**config.mk**
```make
export PLATFORM = ihp-sg13g2
export DESIGN_NAME = ram_arb
export DESIGN_NICKNAME = d
export VERILOG_FILES = /design/src/rtl/ram_arb.sv
export SDC_FILE = /design/constraint.sdc
export NUM_CORES = 1
export LEC_CHECK = 0
export BUFFER_PORTS_ARGS = -buffer_cell sg13g2_buf_4
export CORE_AREA = 24 24 258 261
export CTS_BUF_LIST = sg13g2_buf_8
export DETAILED_ROUTE_END_ITERATION = 6
export DIE_AREA = 0 0 282 285
export HOLD_SLACK_MARGIN = 0.06
export PLACE_DENSITY_LB_ADDON = 0.12
export SLEW_MARGIN = 20
export SYNTH_ARGS = -nofsm -noshare
export SYNTH_HDL_FRONTEND = slang
export SYNTH_SLANG_ARGS = --single-unit
```
**constraint.sdc**
```tcl
create_clock -name clk -period 1 [get_ports clk]
set_input_delay 0.1 -clock clk [delete_from_list [all_inputs] [get_ports clk]]
set_output_delay 0.1 -clock clk [all_outputs]
set_load 0.01 [all_outputs]
```
**src/rtl/ram_arb.sv**
```systemverilog
// Two-port round-robin arbiter in front of a single-port RAM with 1-cycle read latency.
// One transaction in flight; the grant cycle drives the RAM directly, RESP holds the result.
module ram_arb #(
  parameter int DW = 128,
  parameter int AW = 16
) (
  input  logic          clk,
  input  logic          rst_n,
  input  logic          p0_req_valid,
  output logic          p0_req_ready,
  input  logic          p0_req_wen,
  input  logic [AW-1:0] p0_req_addr,
  input  logic [DW-1:0] p0_req_wdata,
  output logic          p0_resp_valid,
  input  logic          p0_resp_ready,
  output logic [DW-1:0] p0_resp_rdata,
  input  logic          p1_req_valid,
  output logic          p1_req_ready,
  input  logic          p1_req_wen,
  input  logic [AW-1:0] p1_req_addr,
  input  logic [DW-1:0] p1_req_wdata,
  output logic          p1_resp_valid,
  input  logic          p1_resp_ready,
  output logic [DW-1:0] p1_resp_rdata,
  output logic          ram_ren,
  output logic          ram_wen,
  output logic [AW-1:0] ram_addr,
  output logic [DW-1:0] ram_wdata,
  input  logic [DW-1:0] ram_rdata,
  output logic          dbg_state
);

  // Handshake rule on every channel: a transfer happens on a rising edge where
  // valid & ready are both high; ready never depends on resp_ready.

  typedef enum logic {IDLE = 1'b0, RESP = 1'b1} state_t;

  state_t          state, state_nx;
  logic            owner, is_wr, prio;
  logic            any_valid, grant;
  logic            sel_wen;
  logic [AW-1:0]   sel_addr;
  logic [DW-1:0]   sel_wdata;
  logic            owner_resp_ready;
  logic [DW-1:0]   resp_data;

  assign any_valid        = p0_req_valid | p1_req_valid;
  assign grant            = (p0_req_valid & p1_req_valid) ? prio : p1_req_valid;
  assign owner_resp_ready = owner ? p1_resp_ready : p0_resp_ready;
  assign resp_data        = is_wr ? '0 : ram_rdata;
  assign dbg_state        = state;

  always_comb begin
    sel_wen   = p0_req_wen;
    sel_addr  = p0_req_addr;
    sel_wdata = p0_req_wdata;
    if (grant) begin
      sel_wen   = p1_req_wen;
      sel_addr  = p1_req_addr;
      sel_wdata = p1_req_wdata;
    end
  end

  always_ff @(posedge clk or negedge rst_n) begin
    if (!rst_n) begin
      state <= IDLE;
      owner <= 1'b0;
      is_wr <= 1'b0;
      prio  <= 1'b0;
    end else begin
      state <= state_nx;
      if (state == IDLE && any_valid) begin
        owner <= grant;
        is_wr <= sel_wen;
        prio  <= ~grant;
      end
    end
  end

  always_comb begin
    state_nx = state;
    case (state)
      IDLE:    if (any_valid) state_nx = RESP;
      RESP:    if (owner_resp_ready) state_nx = IDLE;
      default: state_nx = IDLE;
    endcase
  end

  // Outputs are gated by rst_n so they fall immediately when reset asserts.
  always_comb begin
    p0_req_ready  = 1'b0;
    p1_req_ready  = 1'b0;
    p0_resp_valid = 1'b0;
    p1_resp_valid = 1'b0;
    p0_resp_rdata = '0;
    p1_resp_rdata = '0;
    ram_ren       = 1'b0;
    ram_wen       = 1'b0;
    ram_addr      = '0;
    ram_wdata     = '0;
    if (rst_n) begin
      case (state)
        IDLE: begin
          if (any_valid) begin
            p0_req_ready = ~grant;
            p1_req_ready = grant;
            ram_ren      = ~sel_wen;
            ram_wen      = sel_wen;
            ram_addr     = sel_addr;
            ram_wdata    = sel_wdata;
          end
        end
        RESP: begin
          if (owner) begin
            p1_resp_valid = 1'b1;
            p1_resp_rdata = resp_data;
          end else begin
            p0_resp_valid = 1'b1;
            p0_resp_rdata = resp_data;
          end
        end
        default: ;
      endcase
    end
  end

endmodule

```
==> results of run 1 <==
## metrics by stage
stage | cell area [um2] | utilization, %
after floorplan | 9020 | -
after CTS | 26200 | 47.8
final | 29100 | 53.1
after global placement | 22800 | 41.7
after global routing | 29100 | 53.1
after detailed placement | 22900 | 41.7
## layout by cell type, fill, tap and decap left out
cell / netlist / final
mux2_1: 1 / 1
nand3_1: 146 / 146
nand2b_2: 0 / 23
dfrbpq_1: 4 / 2
buf_8: 16 / 318
nand2b_1: 131 / 108
nor2b_2: 1 / 3
o21ai_1: 147 / 147
inv_1: 5 / 3
a21oi_2: 0 / 34
buf_1: 19 / 71
and2_1: 2 / 2
a21oi_1: 147 / 113
nor2_2: 0 / 253
nor2_1: 256 / 3
buf_4: 41 / 616
buf_16: 0 / 67
and3_1: 1 / 1
nand2_2: 0 / 3
nand2_1: 4 / 1
inv_8: 0 / 1
dfrbpq_2: 0 / 2
buf_2: 53 / 46
or2_1: 1 / 1
and4_1: 1 / 1
inv_2: 1 / 1
a21o_1: 1 / 1
a221oi_1: 1 / 1
inv_4: 0 / 1
## routing by layer
| layer | vias to the layer above | GRT usage [%] |
|---|---|---|
| Metal5 | - | 0 |
| Metal4 | 4 | 0.102 |
| Metal3 | 213 | 20.9 |
| Metal2 | 5189 | 25.8 |
| Metal1 | 5269 | - |
## worst reg2reg max path: stages, from the launching register on
cell and delay (ps):
dfrbpq_2 190, nand2b_2 150, buf_4 100, buf_8 90, buf_2 100, a221oi_1 130
a21oi_1 90
## sequential cells by signal (all words and copies together) (netlist names)
signal     count
owner          1
is_wr          1
prio           1
dbg_state      1
## timing repair
item                       4_1_cts  5_1_grt
hold buffers                     0        0
pin swaps                       91      190
setup endpoints to repair      409      409
setup buffers                   27       10
gates resized for setup        380      399
## power groups by stage
stage | combinational (W) | sequential, W | clock [W]
floorplan | 0.00454 | 0.000357 | 0
global placement | 0.0100 | 0.000384 | 0
detailed placement | 0.00999 | 0.000387 | 0
CTS | 0.0127 | 0.000391 | 0.000285
global route | 0.0156 | 0.000400 | 0.000293
finish | 0.0149 | 0.000387 | 0.000281
## how the worst min path moves through the flow
| stage | start | depth (start not counted) | endpoint |
|---|---|---|---|
| global route | rst_n | 2 | dbg_state$_DFF_PN0_ |
| finish | rst_n | 2 | dbg_state$_DFF_PN0_ |
| CTS | rst_n | 2 | dbg_state$_DFF_PN0_ |
| floorplan | rst_n | 0 | dbg_state$_DFF_PN0_ |
| detailed placement | owner$_DFFE_PN0P_ | 2 | owner$_DFFE_PN0P_ |
| global placement | owner$_DFFE_PN0P_ | 2 | owner$_DFFE_PN0P_ |
## kinds of logic after synthesis
family          count (synthesis)
flops                           4
simple gates                  545
buf+inv                       135
mux                             1
compound gates                296
## layout make-up
type,instances,area (um2)
multi-input cells,842,8440
inverters,6,52.6
flip-flops and latches,4,200
fillers,3075,25700
repair buffers,1115,20300
clock buffers,3,70.8
==> flow_summary_export.csv, run 1 <==
group,metric,value,unit
die,start_util,16.5,%
setup_path,crit_path_frequent_cell,"buf_4",
logic_synthesis,yosys_most_used_dff,"dfrbpq_1",
route,highest_layer,"Metal5",
setup_path,end_kind,"output port",
route,wire_per_inst,40.0,um
sta,finalWorstSetupSlack,-165,ps
setup_path,crit_path_start_kind,"register",
route,ant_nets,0,
setup_path,endpoint,"ram_ren",
route,drc,0,
setup_path,critical_path_depth,7,
setup_path,path_cells,"nand2b_2 > buf_4 > buf_8 > buf_2 > nand2_2 > and4_1 > buf_4",
route,wl_metal2,39300,um
global_routing,grt_start_max_net_pins,9,
clock_network,cts_buffer_depth,2,
logic_synthesis,synth_most_common_cell,"nor2_1",
logic_synthesis,avgSynthCellArea,9.19,um2
setup_path,critical_path.slowest_cell,"dfrbpq_2",
setup_path,worst-path-buf-inv,4,
global_routing,grt_pass1_vias,11000,
die,io_pins,831,
route,postRouteWirelength,78700,um
logic_synthesis,synthTopCellsByCount,"256 x nor2_1, 147 x a21oi_1, 147 x o21ai_1",
placed_design,gp_congestion,0.678,
die,die_x,282,um
route,routed_via_density,5.42,
sta,finalSetupTns,-33740,ps
power_and_ir_drop,swShare,39.2,%
min_path,hold_path.class,"input port to async pin",
logic_synthesis,synth_compound_area_share,29.9,%
setup_path,rrSetupSlack,40,ps
logic_synthesis,synth_largest_area_cell,"nor2_1",
route,dr_wl_metal3,38100,um
die,die_h,285,um
global_routing,overflow,0,
die,taps,0,
setup_path,cp-startpoint,"prio$_DFFE_PN0P_",
placed_design,pre_cts_ws,-299,ps
power_and_ir_drop,power.internal,0.00948,W
sta,period_needed,1170,ps
power_and_ir_drop,p_per_area,536,mW/mm2
clock_network,path_clk_slew,20,ps
power_and_ir_drop,p_switching,0.00612,W
clock_network,cts_buffers,3,
placed_design,io_buffers,830,
power_and_ir_drop,total_power,0.0156,W
setup_path,required,900,ps
outcome,status,"finished, violations left",
die,die_area,0.0804,mm2
logic_synthesis,synth_nets,1405,
finish,diodes,0,
logic_synthesis,synthCells,981,
logic_synthesis,yosysSeqAreaShare,2.17,%
sta,period_share,117,%
logic_synthesis,synth.area.top_cells,"nor2_1 21%, a21oi_1 15%, o21ai_1 15%",
setup_path,cp_max_fo,7,
setup_path,worstRegToRegCells,6,
logic_synthesis,ys_ff_latch,4,
finish,final_cells,1970,
logic_synthesis,synth_cell_types,22,
route,dr.first_iter.drc_count,689,
setup_path,crit_type,"register to output port",
setup_path,critPathMaxStageDelay,190,ps
route,dr_total_vias,10700,
sta,finalSetupViolCount,402,
setup_path,critPathArrivalTime,1070,ps
placed_design,hpwl,67400,um
power_and_ir_drop,p_seq_share,2.5,%
logic_synthesis,synth_top_area_share,20.6,%
clock_network,clock_sinks,4,
die,coreArea,0.0548,mm2
sta,skew,0.304,ps
setup_path,timing.rr.start,"prio$_DFFE_PN0P_",
sta,final-hold-violation-count,0,
finish,syn_to_final_growth,223,%
finish,drive_gt1_share,69.4,%
logic_synthesis,netlist_area,0.00902,mm2
power_and_ir_drop,ir_worst_vdd,0.0141,V
sta,fmax,858,MHz
power_and_ir_drop,p_comb_share,95.7,%
clock_network,cts-root-buf,"buf_8",
sta,tightest_slew,221,ps
logic_synthesis,synth_xor_area_share,0,%
placed_design,dp.cells,1938,
global_routing,grt_pass1_wl,101000,um
global_routing,antenna_found_initial,0,
outcome,failed_checks,"setup timing",
sta,drv_fanout,0,
clock_network,clock_latency,120,ps
sta,slew_headroom,91.2,%
sta,slew_violations,0,
logic_synthesis,ys_warn_count,1,
setup_path,critical_path.top_delay_family,"buffers and inverters",
logic_synthesis,synth-simple-area-share,49.7,%
finish,finalNetCount,2396,
die,rows,62,
route,first_pass_iters,5,
clock_network,cts_max_level,1,
power_and_ir_drop,p_leak,2060,nW
run,maxCapViolations,0,
logic_synthesis,synth_comb_area_leader,"simple AND/OR/NAND/NOR gates",
clock_network,cts_tree,"built",
sta,whs,228,ps
route,wl_metal4,1270,um
global_routing,grt_use_total,11.6,%
setup_path,regToRegEndpoint,"is_wr$_DFFE_PN0P_",
power_and_ir_drop,power_frac_clock,1.8,%
logic_synthesis,synth_mux_area_share,0.201,%
sta,rsz0062_at_grt,"yes",
Note: power is estimated with default switching activity, not from simulation.
==> run 2: changes to the inputs <==
--- a/config.mk
+++ b/config.mk
@@ -5,11 +5,12 @@
 export SDC_FILE = /design/constraint.sdc
 export NUM_CORES = 1
 export LEC_CHECK = 0
+export ABC_AREA = 1
 export BUFFER_PORTS_ARGS = -buffer_cell sg13g2_buf_4
-export CORE_AREA = 24 24 258 261
+export CORE_AREA = 24 24 263 266
 export CTS_BUF_LIST = sg13g2_buf_8
 export DETAILED_ROUTE_END_ITERATION = 6
-export DIE_AREA = 0 0 282 285
+export DIE_AREA = 0 0 287 290
 export HOLD_SLACK_MARGIN = 0.06
 export PLACE_DENSITY_LB_ADDON = 0.12
 export SLEW_MARGIN = 20
==> constraint.sdc (replaced) <==
create_clock -name clk -period 1.5 [get_ports clk]
set_input_delay 0.15 -clock clk [delete_from_list [all_inputs] [get_ports clk]]
set_output_delay 0.15 -clock clk [all_outputs]
set_load 0.01 [all_outputs]
==> run 2 against run 1 <==
Net effect: the flow now finishes without violations; die area grew 3.6%; final cell count shrank 4.8%; combinational power is 63% lower; synthesized area up 3.8%; global-route usage decreased by 0.87 points; highest routed layer unchanged.
==> flow_summary_export.csv, run 2 <==
group,metric,value,unit
outcome,status,"finished, final reports clean",
die,die_h,290,um
route,highest_layer,"Metal5",
die,die_x,287,um
route,wire_per_inst,38.6,um
setup_path,timing.rr.start,"prio$_DFFE_PN0P_",
route,postRouteWirelength,72400,um
sta,period_needed,1370,ps
route,wl_metal4,1410,um
power_and_ir_drop,p_per_area,282,mW/mm2
die,taps,0,
logic_synthesis,synth_most_common_cell,"nand2_1",
placed_design,hpwl,67700,um
sta,finalSetupTns,0,ps
power_and_ir_drop,power.internal,0.00290,W
finish,final_common_cell,"buf_4",
setup_path,path_cells,"inv_4 > o21ai_1 > inv_4 > nand2_2 > buf_1 > buf_1 > a21oi_1 > buf_4",
setup_path,required,1350,ps
clock_network,cts_max_level,1,
logic_synthesis,synth.area.top_cells,"nor3_1 25%, nand2_1 23%, a21oi_2 20%",
setup_path,rrSetupSlack,620,ps
sta,tightest_slew,226,ps
sta,final-hold-violation-count,0,
finish,filler_cell_count,3885,
global_routing,antenna_found_initial,0,
power_and_ir_drop,total_power,0.00599,W
power_and_ir_drop,p_seq_share,4.2,%
sta,rsz0062_at_grt,"no",
logic_synthesis,synth_nets,1385,
placed_design,gp_congestion,0.712,
logic_synthesis,synthTopCellsByCount,"295 x nand2_1, 258 x nor3_1, 134 x inv_1",
logic_synthesis,synth_largest_area_cell,"nor3_1",
finish,finalNetCount,2301,
die,io_pins,831,
power_and_ir_drop,swShare,51.6,%
setup_path,worstRegToRegCells,6,
logic_synthesis,yosys_most_used_dff,"dfrbpq_1",
setup_path,cp_max_fo,8,
min_path,hold_path.class,"input port to async pin",
clock_network,cts_buffer_depth,2,
setup_path,crit_type,"register to output port",
die,rows,63,
power_and_ir_drop,power_frac_clock,3.1,%
sta,slew_violations,0,
setup_path,critPathArrivalTime,1220,ps
sta,period_share,91.4,%
clock_network,clock_latency,120,ps
global_routing,grt_start_max_net_pins,9,
global_routing,grt_pass1_wl,94600,um
placed_design,io_buffers,830,
global_routing,overflow,0,
die,start_util,16.5,%
finish,diodes,0,
route,dr.first_iter.drc_count,519,
route,wl_metal2,31600,um
sta,whs,246,ps
route,drc,0,
setup_path,worst-path-buf-inv,5,
route,routed_via_density,5.12,
setup_path,regToRegEndpoint,"owner$_DFFE_PN0P_",
logic_synthesis,yosysSeqAreaShare,2.09,%
clock_network,cts_tree,"built",
power_and_ir_drop,ir_worst_vdd,0.00515,V
route,dr_total_vias,9601,
route,first_pass_iters,4,
die,die_area,0.0832,mm2
global_routing,grt_pass1_vias,10200,
die,coreArea,0.0568,mm2
run,maxCapViolations,0,
logic_synthesis,synth_top_area_share,25.0,%
sta,finalSetupViolCount,0,
logic_synthesis,synthCells,961,
power_and_ir_drop,p_switching,0.00309,W
logic_synthesis,ys_warn_count,1,
sta,fmax,729,MHz
power_and_ir_drop,p_leak,2420,nW
route,ant_nets,0,
power_and_ir_drop,p_comb_share,92.8,%
clock_network,clock_sinks,4,
setup_path,critical_path.slowest_cell,"dfrbpq_1",
logic_synthesis,synth_cell_types,17,
logic_synthesis,ys_ff_latch,4,
sta,skew,0.265,ps
route,dr_wl_metal3,39100,um
global_routing,grt_use_total,10.7,%
clock_network,cts-root-buf,"buf_8",
finish,drive_gt1_share,53.4,%
clock_network,path_clk_slew,20,ps
setup_path,end_kind,"output port",
setup_path,critical_path.top_delay_family,"buffers and inverters",
setup_path,crit_path_start_kind,"register",
clock_network,postCtsHoldBufs,0,
finish,layout_common_cells,"836 x buf_4, 295 x nand2_1, 258 x nor3_1, 156 x buf_1, 134 x inv_1",
sta,slew_headroom,91.0,%
logic_synthesis,avgSynthCellArea,9.74,um2
clock_network,cts_buffers,3,
sta,drv_fanout,0,
logic_synthesis,netlist_area,0.00936,mm2
setup_path,critPathMaxStageDelay,210,ps
finish,syn_to_final_growth,127,%
## run 2: metrics by stage
stage,instance area [um2],setup WS [ps],util [%],cells
after floorplan,9360,566,-,961
after global placement,21200,233,37.3,1870
after detailed placement,21200,200,37.3,1872
after CTS,21300,73.2,37.4,1875
after global routing,21300,0.906,37.4,1875
final,21300,129,37.4,1875
## run 2: power groups by stage
stage	sequential [W]	combinational (W)	clock, W
5_1_grt	0.000258	0.00602	0.000191
3_3_place_gp	0.000249	0.00562	0
3_5_place_dp	0.000253	0.00556	0
2_1_floorplan	0.000239	0.00284	0
6_report	0.000250	0.00556	0.000184
4_1_cts	0.000252	0.00558	0.000186
## run 2: how the worst max path moves through the flow
stage / start / to / slack (ps) / cells past startpoint
2_1_floorplan: dbg_state$_DFF_PN0_ / ram_wdata[100] / 570 / 8
3_3_place_gp: p0_req_valid / ram_wdata[77] / 230 / 9
3_5_place_dp: p0_req_valid / ram_wdata[17] / 200 / 9
4_1_cts: prio$_DFFE_PN0P_ / ram_wdata[21] / 70 / 11
5_1_grt: dbg_state$_DFF_PN0_ / ram_addr[7] / 0.9 / 8
6_report: dbg_state$_DFF_PN0_ / ram_addr[11] / 130 / 8
## run 2: area by class of cell
cell class	instances	area, um2	area share, %
clock buffer	3	70.8	0.333
multi-input combinational	712	6640	31.2
sequential	4	196	0.921
inverter	137	762	3.58
timing repair buffer	1019	13600	64.0
## run 2: kinds of logic (layout without fill, tap and decap cells)
group | after synthesis | count (layout) | share of synthesized area (%)
AO/OA/AOI/OAI | 148 | 148 | 21.9
buffers and inverters | 245 | 1159 | 27.0
flip-flops | 4 | 4 | 2.09
AND/OR/NAND/NOR | 564 | 564 | 49.0
## run 2: what timing repair did
action	CTS	global route
resized for setup	0	2
endpoints found under the setup margin	0	5
setup buffers	0	0
## run 2: worst reg2reg max path: cells and delay by family (launching register included)
kind	cells	stage delay [ps]
AO/OA/AOI/OAI	1	120
buffers and inverters	3	350
flip-flops	1	180
AND/OR/NAND/NOR	2	110
## run 2: metal layers
layer   track usage, %  vias up
Metal3            20.5      130
Metal5           0.141        -
Metal2            21.8     4569
Metal4           0.513       10
Metal1               -     4892
==> run 3: changes to the inputs <==
--- a/config.mk
+++ b/config.mk
@@ -7,10 +7,12 @@
 export LEC_CHECK = 0
 export ABC_AREA = 1
 export BUFFER_PORTS_ARGS = -buffer_cell sg13g2_buf_4
-export CORE_AREA = 24 24 263 266
+export CELL_PAD_IN_SITES_DETAIL_PLACEMENT = 1
+export CELL_PAD_IN_SITES_GLOBAL_PLACEMENT = 1
+export CORE_AREA = 24 24 258 261
 export CTS_BUF_LIST = sg13g2_buf_8
 export DETAILED_ROUTE_END_ITERATION = 6
-export DIE_AREA = 0 0 287 290
+export DIE_AREA = 0 0 282 285
 export HOLD_SLACK_MARGIN = 0.06
 export PLACE_DENSITY_LB_ADDON = 0.12
 export SLEW_MARGIN = 20
==> run 3 against run 2 <==
Net effect: via count is 2.3% higher; global-route usage increased by 1.8 points; clock power grew 2%; clock skew increased by 0.99 ps; highest routed layer unchanged.
==> flow_summary_export.csv, run 3 (synthesis results as in run 2) <==
group,metric,value,unit
route,wire_per_inst,42.8,um
route,dr_total_vias,9826,
finish,filler_cell_count,4241,
sta,slew_headroom,91.4,%
die,die_x,282,um
route,drc,0,
die,die_h,285,um
sta,period_needed,1390,ps
finish,multiInputGateArea,0.00664,mm2
finish,diodes,0,
clock_network,cts_buffers,3,
setup_path,worstRegToRegCells,8,
finish,syn_to_final_growth,129,%
finish,finalNetCount,2297,
route,postRouteWirelength,80000,um
placed_design,io_buffers,830,
finish,layout_common_cells,"846 x buf_4, 295 x nand2_1, 258 x nor3_1, 135 x buf_1, 134 x inv_1",
global_routing,grt_pass1_wl,105000,um
global_routing,grt_pass1_vias,10800,
global_routing,grt_use_total,12.5,%
clock_network,cts_max_level,1,
sta,period_share,92.9,%
run,maxCapViolations,0,
sta,drv_fanout,0,
setup_path,rrSetupSlack,620,ps
sta,rsz0062_at_grt,"no",
finish,utilization,39.1,%
setup_path,crit_type,"register to output port",
die,taps,0,
clock_network,path_clk_slew,20,ps
die,rows,62,
outcome,status,"finished, final reports clean",
route,first_pass_iters,4,
global_routing,grt_start_max_net_pins,9,
setup_path,timing.rr.start,"prio$_DFFE_PN0P_",
placed_design,gp_congestion,0.761,
setup_path,crit_path_start_kind,"register",
setup_path,required,1350,ps
setup_path,end_kind,"output port",
finish,final_common_cell,"buf_4",
die,die_area,0.0804,mm2
sta,fmax,717,MHz
placed_design,hpwl,74800,um
finish,drive_gt1_share,54.5,%
die,coreArea,0.0548,mm2
global_routing,antenna_found_initial,0,
power_and_ir_drop,ir_worst_vdd,0.0103,V
global_routing,overflow,0,
die,io_pins,831,
min_path,hold_path.class,"input port to async pin",
sta,tightest_slew,216,ps
power_and_ir_drop,p_leak,2130,nW
finish,seq_area,196,um2
clock_network,clock_sinks,4,
sta,slew_violations,0,
die,start_util,17.1,%
setup_path,critPathArrivalTime,1240,ps
sta,finalSetupViolCount,0,
route,routed_via_density,5.25,
sta,skew,1.25,ps
route,ant_nets,0,
route,dr.first_iter.drc_count,450,
sta,finalSetupTns,0,ps
clock_network,clock_latency,120,ps
setup_path,regToRegEndpoint,"is_wr$_DFFE_PN0P_",
power_and_ir_drop,p_per_area,291,mW/mm2
sta,final-hold-violation-count,0,
clock_network,cts_buffer_depth,2,
clock_network,cts_tree,"built",
setup_path,cp_max_fo,8,
clock_network,cts-root-buf,"buf_8",
run 3: changes by cell type in the layout (fill, tap and decap cells not counted):
| cell | previous run | this run |
|---|---|---|
| buf_1 | 156 | 135 |
| buf_4 | 836 | 846 |
| buf_8 | 7 | 16 |
| buf_16 | 1 | 0 |
| buf_2 | 22 | 21 |
run 3: layout make-up:
type / instances / area share [%]
clock buffer: 3 / 0.330
inverter: 137 / 3.56
multi-input combinational: 712 / 31.0
sequential: 4 / 0.915
timing repair buffer: 1015 / 64.2
run 3: metal layers:
layer	up-vias	wire length [um]	global-route usage, %	share of wire, %
Metal1	4897	-	-	-
Metal2	4742	34800	25.1	43
Metal3	161	42600	24.1	53
Metal4	26	1730	0.641	2.2
Metal5	-	856	0.250	1.1
run 3: timing repair:
item                                    CTS  global route
hold buffers                              0             0
endpoints found under the setup margin    0            54
resized for setup                         0             7
setup buffers                             0             1
run 3: where the power goes:
group | switching [W] | internal (W)
combinational | 0.00314 | 0.00265
sequential | 0.0000482 | 0.000216
clock | 0.0000402 | 0.000146
run 3: through the flow:
stage          hold slack (ps)  total power (W)  worst slack (ps)  instance area (um2)  cells
3_5_place_dp               285          0.00607               151                21300   1867
4_1_cts                    238          0.00628              35.5                21400   1870
5_1_grt                    240          0.00673              16.5                21400   1871
2_1_floorplan              247          0.00308               566                 9360    961
3_3_place_gp               282          0.00605               196                21300   1866
6_report                   243          0.00624               106                21400   1871
run 3: worst max path at each step:
stage	start	end	slack, ps
global route	prio$_DFFE_PN0P_	ram_wdata[56]	20
finish	dbg_state$_DFF_PN0_	p0_resp_rdata[90]	110
global placement	rst_n	p0_resp_rdata[90]	200
floorplan	dbg_state$_DFF_PN0_	ram_wdata[100]	570
CTS	prio$_DFFE_PN0P_	ram_wdata[49]	40
detailed placement	p0_req_valid	ram_wdata[49]	150
run 3: worst max-delay path, cell delays in order, from the launching register on:
cell,delay [ps]
dfrbpq_1,230
nand3_1,130
buf_4,130
buf_1,170
buf_2,170
nor3_1,150
buf_4,150
